## config.mk

```make
export PLATFORM = asap7
export DESIGN_NAME = ps2_keyscan
export DESIGN_NICKNAME = d
export VERILOG_FILES = /design/src/rtl/ps2_pkg.sv /design/src/rtl/ps2_frame_rx.sv /design/src/rtl/ps2_keyscan.sv
export SDC_FILE = /design/constraint.sdc
export NUM_CORES = 1
export LEC_CHECK = 0
export ABC_AREA = 1
export ABC_CLOCK_PERIOD_IN_PS = 324
export BUFFER_PORTS_ARGS = -buffer_cell BUFx2_ASAP7_75t_R
export CORE_MARGIN = 1
export CORE_UTILIZATION = 56
export CORNER = TC
export CTS_BUF_LIST = BUFx4_ASAP7_75t_R BUFx8_ASAP7_75t_R BUFx16f_ASAP7_75t_R
export DETAILED_ROUTE_END_ITERATION = 8
export PLACE_DENSITY = 0.79
export SYNTH_ARGS = -nofsm -noshare
export SYNTH_HDL_FRONTEND = slang
export SYNTH_SLANG_ARGS = --single-unit
export TNS_END_PERCENT = 30
```

## constraint.sdc

```tcl
# times in ps, capacitances in fF
create_clock -name clock -period 324 [get_ports clock]
set_input_delay 97.2 -clock clock [delete_from_list [all_inputs] [get_ports clock]]
set_output_delay 97.2 -clock clock [all_outputs]
set_load 10 [all_outputs]
```

## src/rtl/ps2_pkg.sv

```systemverilog
// ============================================================
// Module  : ps2_pkg
// Brief   : Shared types and scan-code constants for the PS/2 key scanner.
// Revision: 1.0 - initial release
// ============================================================
`default_nettype none

package ps2_pkg;

  typedef enum logic [2:0] {
    DIR_NONE = 3'd0,
    DIR_A    = 3'd1,
    DIR_D    = 3'd2,
    DIR_W    = 3'd3,
    DIR_S    = 3'd4
  } dir_t;

  typedef enum logic [1:0] {
    RX_IDLE   = 2'd0,
    RX_DATA   = 2'd1,
    RX_PARITY = 2'd2,
    RX_STOP   = 2'd3
  } rx_state_t;

  typedef struct packed {
    logic [7:0] code;
    logic       ext;
    logic       brk;
  } key_event_t;

  localparam logic [7:0] SC_W     = 8'h1D;
  localparam logic [7:0] SC_A     = 8'h1C;
  localparam logic [7:0] SC_S     = 8'h1B;
  localparam logic [7:0] SC_D     = 8'h23;
  localparam logic [7:0] SC_BREAK = 8'hF0;
  localparam logic [7:0] SC_EXT   = 8'hE0;

  function automatic dir_t wasd_dir(input logic [7:0] code);
    case (code)
      SC_A:    return DIR_A;
      SC_D:    return DIR_D;
      SC_W:    return DIR_W;
      SC_S:    return DIR_S;
      default: return DIR_NONE;
    endcase
  endfunction

endpackage

`default_nettype wire

```

## src/rtl/ps2_frame_rx.sv

```systemverilog
// ============================================================
// Module  : ps2_frame_rx
// Brief   : PS/2 line synchroniser, falling-edge detect and 11-bit frame receiver.
// Revision: 1.0 - initial release
// ============================================================
`default_nettype none

module ps2_frame_rx
  import ps2_pkg::*;
#(
  parameter int SYNC_STAGES    = 2,
  parameter int TIMEOUT_CYCLES = 50000
) (
  input  logic       clock,
  input  logic       reset_n,
  input  logic       ps2_clk,
  input  logic       ps2_data,
  output logic [7:0] rx_byte,
  output logic       byte_valid,
  output logic       parity_err,
  output logic       frame_err
);

  localparam int TW = $clog2(TIMEOUT_CYCLES + 1);
  localparam logic [TW-1:0] c_TO_LAST = TW'(TIMEOUT_CYCLES - 1);

  logic [SYNC_STAGES-1:0] r_clk_sync;
  logic [SYNC_STAGES-1:0] r_data_sync;
  logic                   r_clk_prev;
  rx_state_t              r_state, w_state_nxt;
  logic [2:0]             r_bit_cnt, w_bit_nxt;
  logic [7:0]             r_shift, w_shift_nxt;
  logic                   r_par, w_par_nxt;
  logic [TW-1:0]          r_to_cnt, w_to_nxt;
  logic                   r_bv, r_pe, r_fe;
  logic                   w_bv, w_pe, w_fe;
  logic                   w_clk_s, w_data, w_fall;

  assign w_clk_s = r_clk_sync[SYNC_STAGES-1];
  assign w_data  = r_data_sync[SYNC_STAGES-1];
  assign w_fall  = r_clk_prev & ~w_clk_s;

  always_comb begin
    w_state_nxt = r_state;
    w_bit_nxt   = r_bit_cnt;
    w_shift_nxt = r_shift;
    w_par_nxt   = r_par;
    w_to_nxt    = '0;
    w_bv        = 1'b0;
    w_pe        = 1'b0;
    w_fe        = 1'b0;
    if (r_state != RX_IDLE) w_to_nxt = w_fall ? '0 : r_to_cnt + 1'b1;
    case (r_state)
      RX_IDLE: begin
        if (w_fall && !w_data) begin
          w_state_nxt = RX_DATA;
          w_bit_nxt   = '0;
        end
      end
      RX_DATA: begin
        if (w_fall) begin
          w_shift_nxt = {w_data, r_shift[7:1]};
          w_bit_nxt   = r_bit_cnt + 3'd1;
          if (r_bit_cnt == 3'd7) w_state_nxt = RX_PARITY;
        end
      end
      RX_PARITY: begin
        if (w_fall) begin
          w_par_nxt   = w_data;
          w_state_nxt = RX_STOP;
        end
      end
      RX_STOP: begin
        if (w_fall) begin
          w_state_nxt = RX_IDLE;
          if (!w_data)                w_fe = 1'b1;
          else if (!(^r_shift ^ r_par)) w_pe = 1'b1;
          else                        w_bv = 1'b1;
        end
      end
      default: w_state_nxt = RX_IDLE;
    endcase
    // A stalled keyboard clock abandons the partial frame
    if (r_state != RX_IDLE && !w_fall && r_to_cnt == c_TO_LAST) begin
      w_state_nxt = RX_IDLE;
      w_to_nxt    = '0;
      w_fe        = 1'b1;
    end
  end

  always_ff @(posedge clock or negedge reset_n) begin
    if (!reset_n) begin
      r_clk_sync  <= '1;
      r_data_sync <= '1;
      r_clk_prev  <= 1'b1;
      r_state     <= RX_IDLE;
      r_bit_cnt   <= '0;
      r_shift     <= '0;
      r_par       <= 1'b0;
      r_to_cnt    <= '0;
      r_bv        <= 1'b0;
      r_pe        <= 1'b0;
      r_fe        <= 1'b0;
    end else begin
      r_clk_sync  <= {r_clk_sync[SYNC_STAGES-2:0], ps2_clk};
      r_data_sync <= {r_data_sync[SYNC_STAGES-2:0], ps2_data};
      r_clk_prev  <= w_clk_s;
      r_state     <= w_state_nxt;
      r_bit_cnt   <= w_bit_nxt;
      r_shift     <= w_shift_nxt;
      r_par       <= w_par_nxt;
      r_to_cnt    <= w_to_nxt;
      r_bv        <= w_bv;
      r_pe        <= w_pe;
      r_fe        <= w_fe;
    end
  end

  assign rx_byte    = r_shift;
  assign byte_valid = r_bv;
  assign parity_err = r_pe;
  assign frame_err  = r_fe;

endmodule

`default_nettype wire

```

## src/rtl/ps2_keyscan.sv

```systemverilog
// ============================================================
// Module  : ps2_keyscan
// Brief   : PS/2 receiver, make/break/extended composer, event FIFO, WASD tracker.
// Config  : PS2_KEYSCAN_TYPEMATIC_FILTER_EN suppresses repeated makes.
// Revision: 1.0 - initial release
// ============================================================
`default_nettype none

module ps2_keyscan
  import ps2_pkg::*;
#(
  parameter int FIFO_DEPTH     = 8,
  parameter int SYNC_STAGES    = 2,
  parameter int TIMEOUT_CYCLES = 50000
) (
  input  logic       clock,
  input  logic       reset_n,
  input  logic       ps2_clk,
  input  logic       ps2_data,
  output logic       key_valid,
  input  logic       key_ready,
  output logic [7:0] key_code,
  output logic       key_ext,
  output logic       key_break,
  output logic [2:0] dir,
  output logic       parity_err,
  output logic       frame_err,
  output logic       overflow
);

  localparam int AW = $clog2(FIFO_DEPTH);
  localparam logic [AW:0] c_DEPTH = (AW + 1)'(FIFO_DEPTH);

  logic [7:0] w_rx_byte;
  logic       w_rx_valid;

  ps2_frame_rx #(
    .SYNC_STAGES    (SYNC_STAGES),
    .TIMEOUT_CYCLES (TIMEOUT_CYCLES)
  ) u_rx (
    .clock      (clock),
    .reset_n    (reset_n),
    .ps2_clk    (ps2_clk),
    .ps2_data   (ps2_data),
    .rx_byte    (w_rx_byte),
    .byte_valid (w_rx_valid),
    .parity_err (parity_err),
    .frame_err  (frame_err)
  );

  logic       r_ext_pend, r_brk_pend;
  logic       w_is_ext, w_is_brk, w_evt_formed, w_suppress, w_evt_go;
  key_event_t w_evt;

  assign w_is_ext     = w_rx_valid && (w_rx_byte == SC_EXT);
  assign w_is_brk     = w_rx_valid && (w_rx_byte == SC_BREAK);
  assign w_evt_formed = w_rx_valid && !w_is_ext && !w_is_brk;
  assign w_evt.code   = w_rx_byte;
  assign w_evt.ext    = r_ext_pend;
  assign w_evt.brk    = r_brk_pend;
  assign w_evt_go     = w_evt_formed && !w_suppress;

  always_ff @(posedge clock or negedge reset_n) begin
    if (!reset_n) begin
      r_ext_pend <= 1'b0;
      r_brk_pend <= 1'b0;
    end else if (w_evt_formed) begin
      r_ext_pend <= 1'b0;
      r_brk_pend <= 1'b0;
    end else begin
      if (w_is_ext) r_ext_pend <= 1'b1;
      if (w_is_brk) r_brk_pend <= 1'b1;
    end
  end

`ifdef PS2_KEYSCAN_TYPEMATIC_FILTER_EN
  logic [8:0] r_last_make;
  logic       r_last_vld;

  assign w_suppress = w_evt_formed && !w_evt.brk && r_last_vld &&
                      (r_last_make == {w_evt.code, w_evt.ext});

  always_ff @(posedge clock or negedge reset_n) begin
    if (!reset_n) begin
      r_last_make <= '0;
      r_last_vld  <= 1'b0;
    end else if (w_evt_formed) begin
      if (w_evt.brk) begin
        r_last_vld <= 1'b0;
      end else begin
        r_last_vld  <= 1'b1;
        r_last_make <= {w_evt.code, w_evt.ext};
      end
    end
  end
`else
  assign w_suppress = 1'b0;
`endif

  dir_t r_dir, w_dir_nxt, w_key_dir;

  assign w_key_dir = wasd_dir(w_evt.code);

  always_comb begin
    w_dir_nxt = r_dir;
    if (w_evt_go && !w_evt.ext && w_key_dir != DIR_NONE) begin
      if (!w_evt.brk)              w_dir_nxt = w_key_dir;
      else if (r_dir == w_key_dir) w_dir_nxt = DIR_NONE;
    end
  end

  always_ff @(posedge clock or negedge reset_n) begin
    if (!reset_n) r_dir <= DIR_NONE;
    else          r_dir <= w_dir_nxt;
  end

  assign dir = r_dir;

  key_event_t    r_mem [FIFO_DEPTH];
  logic [AW-1:0] r_wr_ptr, r_rd_ptr;
  logic [AW:0]   r_count;
  logic          r_ovf;
  logic          w_full, w_pop, w_push;
  key_event_t    w_head;

  assign w_full = (r_count == c_DEPTH);
  assign w_pop  = key_valid && key_ready;
  // A full FIFO still accepts when the head leaves in the same cycle
  assign w_push = w_evt_go && (!w_full || w_pop);

  always_ff @(posedge clock) begin
    if (w_push) r_mem[r_wr_ptr] <= w_evt;
  end

  always_ff @(posedge clock or negedge reset_n) begin
    if (!reset_n) begin
      r_wr_ptr <= '0;
      r_rd_ptr <= '0;
      r_count  <= '0;
      r_ovf    <= 1'b0;
    end else begin
      r_ovf <= w_evt_go && w_full && !w_pop;
      if (w_push) r_wr_ptr <= r_wr_ptr + 1'b1;
      if (w_pop)  r_rd_ptr <= r_rd_ptr + 1'b1;
      case ({w_push, w_pop})
        2'b10:   r_count <= r_count + 1'b1;
        2'b01:   r_count <= r_count - 1'b1;
        default: r_count <= r_count;
      endcase
    end
  end

  assign key_valid = (r_count != '0);
  assign w_head    = r_mem[r_rd_ptr];
  assign key_code  = key_valid ? w_head.code : 8'h00;
  assign key_ext   = key_valid & w_head.ext;
  assign key_break = key_valid & w_head.brk;
  assign overflow  = r_ovf;

endmodule

`default_nettype wire

```

==> results of run 1 <==
==> timing repair <==
action,4_1_cts,5_1_grt
pin swaps,2,2
gates resized for setup,38,12
setup endpoints to repair,15,37
setup buffers,2,0
cloned,1,1
endpoints found under the hold margin,2,0
hold buffers,2,0
==> kinds of logic after synthesis <==
kind of cell | Yosys count | synth area share
and+or+nand+nor | 297 | 0.265
adders and majority gates | 1 | 0.00194
DFF | 134 | 0.416
xor gates and xnor gates | 14 | 0.0216
buffers and inverters | 166 | 0.0926
AOI/OAI and AO/OA | 208 | 0.203
other | 1 | 0.000415
==> synthesized netlist by cell type, types with 12 or more instances <==
cell	number
OR3x1	26
BUFx2	41
OA21x2	34
OR4x1	32
NOR2x1	79
XOR2x2	12
DFFHQNx1	80
AND3x1	30
NAND2x1	92
DFFASRHQNx1	54
INVx1	106
AOI21x1	30
AO21x1	104
OAI21x1	18
AND2x2	15
AO221x1	20
==> layer usage <==
| layer | wire (µm) | up-vias | part of all wire | track usage |
|---|---|---|---|---|
| M5 | 34 | 0 | 0.016 | 0.0237 |
| M4 | 232 | 40 | 0.11 | 0.0228 |
| M3 | 1040 | 427 | 0.50 | 0.209 |
| M2 | 787 | 4019 | 0.38 | 0.260 |
| M7 | 0 | - | 0 | 0 |
| M6 | 0 | 0 | 0 | 0 |
| M1 | - | 2840 | - | - |
==> cells in the final DEF, fill, tap and decap left out, types with 20 or more instances in the layout <==
cell | synthesis | final
NAND2x1 | 92 | 90
NOR2x1 | 79 | 77
AO221x1 | 20 | 20
OR4x1 | 32 | 32
DFFHQNx1 | 80 | 80
INVx1 | 106 | 103
OR3x1 | 26 | 26
BUFx3 | 6 | 54
AOI21x1 | 30 | 30
OA21x2 | 34 | 34
DFFASRHQNx1 | 54 | 54
AO21x1 | 104 | 104
BUFx6f | 5 | 23
AND3x1 | 30 | 30
TIEHIx1 | 1 | 54
==> worst paths after layout <==
kind | slack (ps) | end
max | -112 | key_code[2]
min | 6 | u_rx.r_bit_cnt[1]
max reg2reg | -8 | r_count[2]
min reg2reg | 43 | u_rx.r_data_sync[1]
max in group asynchronous | 231 | r_wr_ptr[2]
min in group clock | 10 | u_rx.r_clk_sync[0]
==> sequential cells by signal, summed over array words and instances (netlist names) <==
name              cells
r_ext_pend            1
r_wr_ptr              3
overflow              1
u_rx.frame_err        1
u_rx.r_clk_sync       2
u_rx.r_data_sync      2
u_rx.r_to_cnt        16
u_rx.r_par            1
u_rx.r_clk_prev       1
r_rd_ptr              3
r_brk_pend            1
u_rx.r_state          2
r_count               4
u_rx.parity_err       1
dir                   3
u_rx.rx_byte          8
r_mem                80
u_rx.byte_valid       1
u_rx.r_bit_cnt        3
==> through the flow <==
| step | cells | cell area, µm² | total power, mW |
|---|---|---|---|
| finish | 1039 | 122 | 2.45 |
| global route | 1039 | 122 | 2.51 |
| CTS | 1038 | 122 | 2.44 |
| detailed placement | 1001 | 113 | 1.70 |
| global placement | 1001 | 113 | 1.70 |
| floorplan | 874 | 108 | 1.52 |
==> area by class of cell <==
class / instances / share of cell area
well taps: 100 / 0.0239
tie cells: 54 / 0.0193
repair buffers: 89 / 0.0751
multi-input cells: 520 / 0.425
inverters: 110 / 0.0406
clock buffers: 21 / 0.0509
flip-flops and latches: 134 / 0.358
clock inverters: 11 / 0.00680
==> power by group <==
| group | internal [mW] | switching [mW] |
|---|---|---|
| sequential | 0.567 | 0.0677 |
| clock | 0.424 | 0.234 |
| combinational | 0.502 | 0.652 |
| total | 1.49 | 0.954 |
==> worst register-to-register path, delay by kind of cell, from the launching register on <==
kind            cells  stage delay (ps)
simple gates        6               97
xor+xnor            1               33
buf+inv             4               65
flops               1               72
compound gates      1               12
fa+ha+maj           1               32
==> flow_metrics.tcl, run 1 <==
set metrics [dict create \
    outcome "finished, violations left" \
    violations "negative setup slack" \
    multi_input_area_um2 52.0 \
    fillers 934 \
    die_h_um 15.7 \
    clock_latency_ps 106 \
    core_um2 184 \
    fin_nets 932 \
    rows 50 \
    r2r-start "u_rx.rx_byte[4]" \
    reg2reg_depth 13 \
    diodes 0 \
    ir_drop_mv 6.18 \
    fin_util 0.663 \
    regArea_um2 43.8 \
    synth.avg_cell_area_um2 0.128 \
    cp-startpoint "r_rd_ptr[0]" \
    syn_inst 821 \
    grt.overflow.total 0 \
    drv_slew 0 \
    maxCapViolations 0 \
    ys_seq_area_frac 0.416 \
    grt_max_degree 27 \
    layout_worst_path_cycle_share 1.35 \
    avgViaCountPerCell 7.05 \
    fin_hold_ws_ps 5.61 \
    clock_path_buffers 2 \
    setup_viol 13 \
    cp.required_ps 227 \
    top_level_ports 22 \
    worstMarginPinSlew_ps 142 \
    yosys_warnings 1 \
    cp_top_family "compound AO/OA/AOI/OAI gates" \
    rsz0062_at_grt "true" \
    drtIter0Drc 259 \
    cts_sinks 134 \
    initial_core_util 0.571 \
    slowest_stage "DFFASRHQNx1" \
    root_buffer "BUFx4" \
    cp.arrival_ps 339 \
    netlist-cell-type-count 33 \
    ys_top_cells_by_area "DFFHQNx1, DFFASRHQNx1, AO21x1" \
    hp-class "in -> async" \
    path_class "reg -> out" \
    drive_above_1_share 0.217 \
    cp-start-kind "flop" \
    cp.depth 7 \
    grt_pass1_wl_um 3330 \
    clk_pin_slew_ps 14 \
    cts_tree "done" \
    dieArea_um2 247 \
    dp_hpwl_um 1450 \
    grtUsageTotal 0.106 \
    drc 0 \
    dp_slack_ps -11.9 \
    slowest_delay_ps 70 \
    grt_pass1_vias 6538 \
    finalSetupTns_ps -1153 \
    crit_fanout 10 \
    p_leak_nw 106 \
    synth_async_sr_flop_share 0.403 \
    worst_clock_skew_ps 5.83 \
    route.vias.total 7326 \
    cp_num_buf_inv 3 \
    synth_top_area_cell "DFFHQNx1" \
    antenna_left 0 \
    h-tree-depth 4 \
    min_period_ps 436 \
    hold_violations 0 \
    synth_top_flop_cell "DFFHQNx1" \
    first_pass_iters 4 \
    syn_area_um2 105 \
    gp_congestion 0.562 \
    cts_buffers 17 \
    portBuffers 21 \
    p_per_area_mw_per_mm2 20000 \
    wl_per_cell_um 2.01 \
    finalWorstSetupSlack_ps -112 \
    maxSlewHeadroom 0.556 \
    syn2layout_area_growth_pct 16.1 \
    cp_cell_sequence "BUFx3, NOR2x2, BUFx6f, AO221x1, OA21x2, OA21x2, BUFx6f" \
    die_w_um 15.7 \
    wl_um 2090 \
    ys_ff_latch 134 \
    endpoint_kind "output pin" \
    synth_top_area_frac 0.221 \
    fmaxAchievable_mhz 2290 \
]
Power figures use the tool's default switching activity.
==> run 2: changes to the inputs <==
ABC_AREA = not set   (was 1)
SKIP_LAST_GASP = 1   (was not set)
==> flow_metrics.tcl, run 2 <==
set metrics [dict create \
    clock_latency_ps 108 \
    grtUsageTotal 0.101 \
    fmaxAchievable_mhz 2220 \
    clock_path_buffers 2 \
    antenna_left 0 \
    route.vias.total 6678 \
    cp-start-kind "flop" \
    maxSlewHeadroom 0.548 \
    path_class "reg -> out" \
    r2r-start "u_rx.rx_byte[0]" \
    p_leak_nw 107 \
    ys_ff_latch 134 \
    syn_area_um2 96.7 \
    final_common_cell "NAND2x1" \
    dieArea_um2 229 \
    initial_core_util 0.571 \
    yosys_warnings 1 \
    layout_worst_path_cycle_share 1.39 \
    fin_util 0.675 \
    rrSetupSlack_ps 4 \
    dp.cells 887 \
    root_buffer "BUFx4" \
    combinationalPowerShare 0.469 \
    drv_slew 0 \
    portBuffers 21 \
    dp_hpwl_um 1270 \
    crit_fanout 5 \
    synth_async_sr_flop_share 0.403 \
    core_um2 169 \
    avgViaCountPerCell 7.18 \
    ys_seq_area_frac 0.453 \
    die_h_um 15.1 \
    drc 0 \
    grt_pass1_wl_um 2970 \
    hold_path_end "u_rx.r_clk_sync[0]" \
    violations "negative setup slack" \
    hp-start "ps2_clk" \
    synthTopCellsByCount "NAND2x1, DFFHQNx1, INVx1" \
    cts_buffers 17 \
    syn_inst 714 \
    synth_top_area_cell "DFFHQNx1" \
    drtIter0Drc 183 \
    fin_nets 827 \
    mostFrequentLayoutCells "NAND2x1, DFFHQNx1, INVx1" \
    ys_top_cells_by_area "DFFHQNx1, DFFASRHQNx1, NAND2x1" \
    ir_drop_mv 7.39 \
    rsz0062_at_grt "true" \
    reg2reg_depth 9 \
    setup_viol 13 \
    top_level_ports 22 \
    min_period_ps 450 \
    grt_pass1_vias 6279 \
    wl_per_cell_um 1.96 \
    cts_tree "done" \
    finalSetupTns_ps -1319 \
    p_per_area_mw_per_mm2 19900 \
    cp.required_ps 227 \
    maxCapViolations 0 \
    slowest_stage "DFFASRHQNx1" \
    grt.overflow.total 0 \
    synth_top_area_frac 0.241 \
    clk_pin_slew_ps 14 \
    hp-class "in -> reg" \
    synth_top_flop_cell "DFFHQNx1" \
    pwr-share-clk 0.271 \
    largest_register "r_mem" \
    instances_no_fill 930 \
    pwr-share-seq 0.261 \
    yosysMostFrequentCell "NAND2x1" \
    diodes 0 \
    netlist-cell-type-count 30 \
    syn2layout_area_growth_pct 18.3 \
    die_w_um 15.1 \
    hold_violations 0 \
    hold_depth 2 \
    dp_slack_ps -27.3 \
    finalWorstSetupSlack_ps -126 \
    first_pass_iters 4 \
    largest_reg_flops 80 \
    grt_max_degree 33 \
    endpoint_kind "output pin" \
    worst_clock_skew_ps 8.74 \
    rows 48 \
    drive_above_1_share 0.360 \
    slowest_delay_ps 59 \
    cp_cell_sequence "BUFx6f, BUFx10, NAND2x1, OA211x2, OR3x1, OA211x2, BUFx6f" \
    synth.avg_cell_area_um2 0.135 \
    cp.arrival_ps 353 \
    h-tree-depth 4 \
    outcome "finished, violations left" \
    worstMarginPinSlew_ps 145 \
    wl_um 1820 \
    timing.rr.end "r_count[2]" \
    gp_congestion 0.558 \
    p_int_mw 1.44 \
    cts_sinks 134 \
    switching_share 0.366 \
    p_switching_mw 0.831 \
    fillers 784 \
]
==> run 2: cell types whose count changed in the layout (fill, tap and decap cells not counted), sizes merged, moves of 12 or more <==
cell / before / now
NOR2: 84 / 20
XNOR2: 0 / 18
OR4: 32 / 5
AO221: 20 / 2
INV: 121 / 89
OA21: 34 / 55
AOI21: 30 / 42
AND2: 16 / 51
OA211: 0 / 46
AND4: 1 / 14
AO21: 105 / 25
==> run 2: cell families after synthesis <==
| group | Yosys count | share of synthesized area |
|---|---|---|
| AO/OA/AOI/OAI | 186 | 0.211 |
| XOR/XNOR | 21 | 0.0350 |
| adder cells (fa/ha/maj) | 1 | 0.00211 |
| buffers and inverters | 126 | 0.0735 |
| flip-flops | 134 | 0.453 |
| other | 1 | 0.000452 |
| AND/OR/NAND/NOR | 245 | 0.225 |
==> run 2: cell type report <==
type	instances	area [µm²]	share of cell area
Multi-Input combinational cell	453	45.8	0.401
Sequential cell	134	43.8	0.383
Timing Repair Buffer	84	9.61	0.0840
Clock buffer	20	5.61	0.0491
Inverter	77	3.44	0.0301
Tap cell	96	2.80	0.0245
Tie cell	54	2.36	0.0206
Clock inverter	12	0.948	0.00828
==> run 2: metal layers <==
layer  up-vias  share of wire  routed length [µm]  GRT usage
M7           -              0                   0          0
M6           0              0                   0          0
M5           0          0.018                  33     0.0251
M4          49          0.096                 174     0.0246
M3         415           0.54                 981      0.221
M2        3678           0.35                 631      0.216
M1        2536              -                   -          -
==> run 2: critical path: cells and delay by family (launching register included) <==
| kind | cells | cell delay, ps |
|---|---|---|
| flops | 1 | 59 |
| compound gates | 2 | 75 |
| buf+inv | 3 | 73 |
| simple gates | 2 | 38 |
==> run 2: power by group through the flow <==
stage	logic (mW)	registers [mW]	clock network, mW
CTS	1.06	0.592	0.618
detailed placement	0.923	0.605	0
finish	1.07	0.592	0.615
global placement	0.912	0.603	0
floorplan	0.800	0.588	0
global route	1.10	0.596	0.634
==> run 2: what timing repair did <==
| item | 4_1_cts | 5_1_grt |
|---|---|---|
| pin swaps | 1 | 1 |
| setup endpoints to repair | 12 | 15 |
| hold endpoints to repair | 2 | 0 |
| hold buffers | 2 | 0 |
| setup buffers | 2 | 0 |
| gates resized for setup | 54 | 0 |
| gates cloned | 7 | 0 |
==> run 2: worst max path at each step <==
stage,start,end,slack (ps),depth (start not counted)
2_1_floorplan,r_rd_ptr[0],key_code[3],-3,6
3_3_place_gp,r_rd_ptr[0],key_code[6],-26,7
3_5_place_dp,r_rd_ptr[0],key_code[6],-27,7
4_1_cts,r_rd_ptr[0],key_break,-124,7
5_1_grt,r_rd_ptr[0],key_code[6],-135,8
6_report,r_rd_ptr[0],key_code[5],-126,7
==> run 2: stage by stage <==
| stage | cell area, µm² | hold slack (ps) | total power [mW] |
|---|---|---|---|
| after global routing | 114 | 5.30 | 2.33 |
| after CTS | 114 | 6.23 | 2.27 |
| final | 114 | 8.07 | 2.27 |
| after global placement | 105 | 47.8 | 1.51 |
| after floorplan | 99.5 | 46.6 | 1.39 |
| after detailed placement | 105 | 48.2 | 1.53 |
==> run 3: changes to the inputs <==
ABC_CLOCK_PERIOD_IN_PS = 430   (was 324)
CAP_MARGIN = 0   (was not set)
CORE_UTILIZATION = 62   (was 56)
PLACE_DENSITY = 0.83   (was 0.79)
clock period = 430 ps   (was 324 ps; I/O delays follow)
==> flow_metrics.tcl, run 3 (synthesis results as in run 2) <==
set metrics [dict create \
    cp-startpoint "r_rd_ptr[0]" \
    mostFrequentLayoutCells "NAND2x1, DFFHQNx1, INVx1" \
    dp_slack_ps 18.3 \
    slowest_stage "DFFASRHQNx1" \
    final_common_cell "NAND2x1" \
    grt_max_degree 46 \
    maxSlewHeadroom 0.363 \
    violations "negative setup slack" \
    cts_buffers 17 \
    cpMostUsedCell "OA211x2" \
    multi_input_area_um2 45.8 \
    die_h_um 14.5 \
    gp_congestion 0.575 \
    fillers 698 \
    cp_cell_sequence "BUFx3, INVx1, OA211x2, AO21x1, OA211x2, BUFx6f" \
    route.vias.total 6508 \
    core_um2 151 \
    outcome "finished, violations left" \
    finalWorstSetupSlack_ps -58.2 \
    clock_path_buffers 2 \
    dieArea_um2 210 \
    initial_core_util 0.641 \
    hold_violations 0 \
    wl_per_cell_um 1.99 \
    cts_tree "done" \
    top_level_ports 22 \
    worst_clock_skew_ps 7.18 \
    endpoint_kind "output pin" \
    p_per_area_mw_per_mm2 15300 \
    cp_num_buf_inv 3 \
    fin_util 0.733 \
    drtIter0Drc 205 \
    layout_worst_path_cycle_share 1.14 \
    fmaxAchievable_mhz 2050 \
    wl_m4_um 167 \
    portBuffers 21 \
    largest_register "r_mem" \
    cp.required_ps 301 \
    r2r-start "r_count[0]" \
    die_w_um 14.5 \
    rsz0062_at_grt "true" \
    syn2layout_area_growth_pct 14.4 \
    path_class "reg -> out" \
    min_period_ps 488 \
    dr_wl_m3_um 931 \
    diodes 0 \
    wl_m2_um 635 \
    avgViaCountPerCell 7.30 \
    rows 45 \
    root_buffer "BUFx4" \
    regArea_um2 43.8 \
    h-tree-depth 4 \
    largest_reg_flops 80 \
    slowest_delay_ps 63 \
    drv_slew 0 \
    rrSetupSlack_ps 72 \
    grt_pass1_vias 5894 \
    hp-class "in -> reg" \
    crit_fanout 8 \
    dp_hpwl_um 1230 \
    fin_hold_ws_ps 25.0 \
    worstMarginPinSlew_ps 204 \
    ir_drop_mv 5.53 \
    p_leak_nw 99.1 \
    hp-start "ps2_clk" \
    first_pass_iters 4 \
    cp-start-kind "flop" \
    grtUsageTotal 0.105 \
    fin_nets 795 \
    clock_latency_ps 106 \
    cts_sinks 134 \
    wl_um 1770 \
    grt.overflow.total 0 \
    drive_above_1_share 0.329 \
    grt_pass1_wl_um 2840 \
    cp.arrival_ps 359 \
    cp_top_family "compound AO/OA/AOI/OAI gates" \
    maxCapViolations 0 \
    clk_pin_slew_ps 14 \
    drc 0 \
    setup_viol 11 \
    antenna_left 0 \
]
-- run 3: final cells by class --
cell class	instances	share of cell area
well taps	90	0.0237
clock inverters	7	0.00435
tie cells	54	0.0213
inverters	77	0.0307
repair buffers	52	0.0498
multi-input cells	453	0.414
clock buffers	25	0.0606
flip-flops and latches	134	0.396
-- run 3: repair_timing --
action                     CTS  global route
hold buffers                 0             0
setup buffers                5             0
pin swaps                    5             0
resized for setup           38             1
setup endpoints to repair   11            11
cloned                       5             0
-- run 3: final timing paths --
check,endpoint,cells past startpoint
worst max register to register,r_count[2],9
worst max-delay path,key_code[1],6
worst min register to register,u_rx.r_data_sync[1],1
max in group asynchronous,u_rx.rx_byte[3],2
min in group asynchronous,u_rx.r_to_cnt[11],1
worst min-delay path,u_rx.r_clk_sync[0],1
-- run 3: power breakdown --
group	leakage (nW)	switching (mW)	internal, mW
sequential	25.9	0.0480	0.407
clock	10.9	0.168	0.335
combinational	62.3	0.394	0.343
total	99.1	0.610	1.08
-- run 3: per-stage QoR --
stage                     std cells  area (µm²)  TNS (ps)  power, mW
after CTS                       892         111      -564       1.69
after floorplan                 767        99.1         0       1.03
after global placement          850         101         0       1.11
after detailed placement        850         101         0       1.12
final                           892         111      -579       1.69
after global routing            892         111      -676       1.73
-- run 3: metal layers --
layer,share of wire,GRT usage,vias up
M6,0,0,0
M2,0.36,0.236,3616
M3,0.53,0.221,381
M1,-,-,2473
M4,0.094,0.0279,38
M5,0.021,0.0271,0
M7,0,0,-
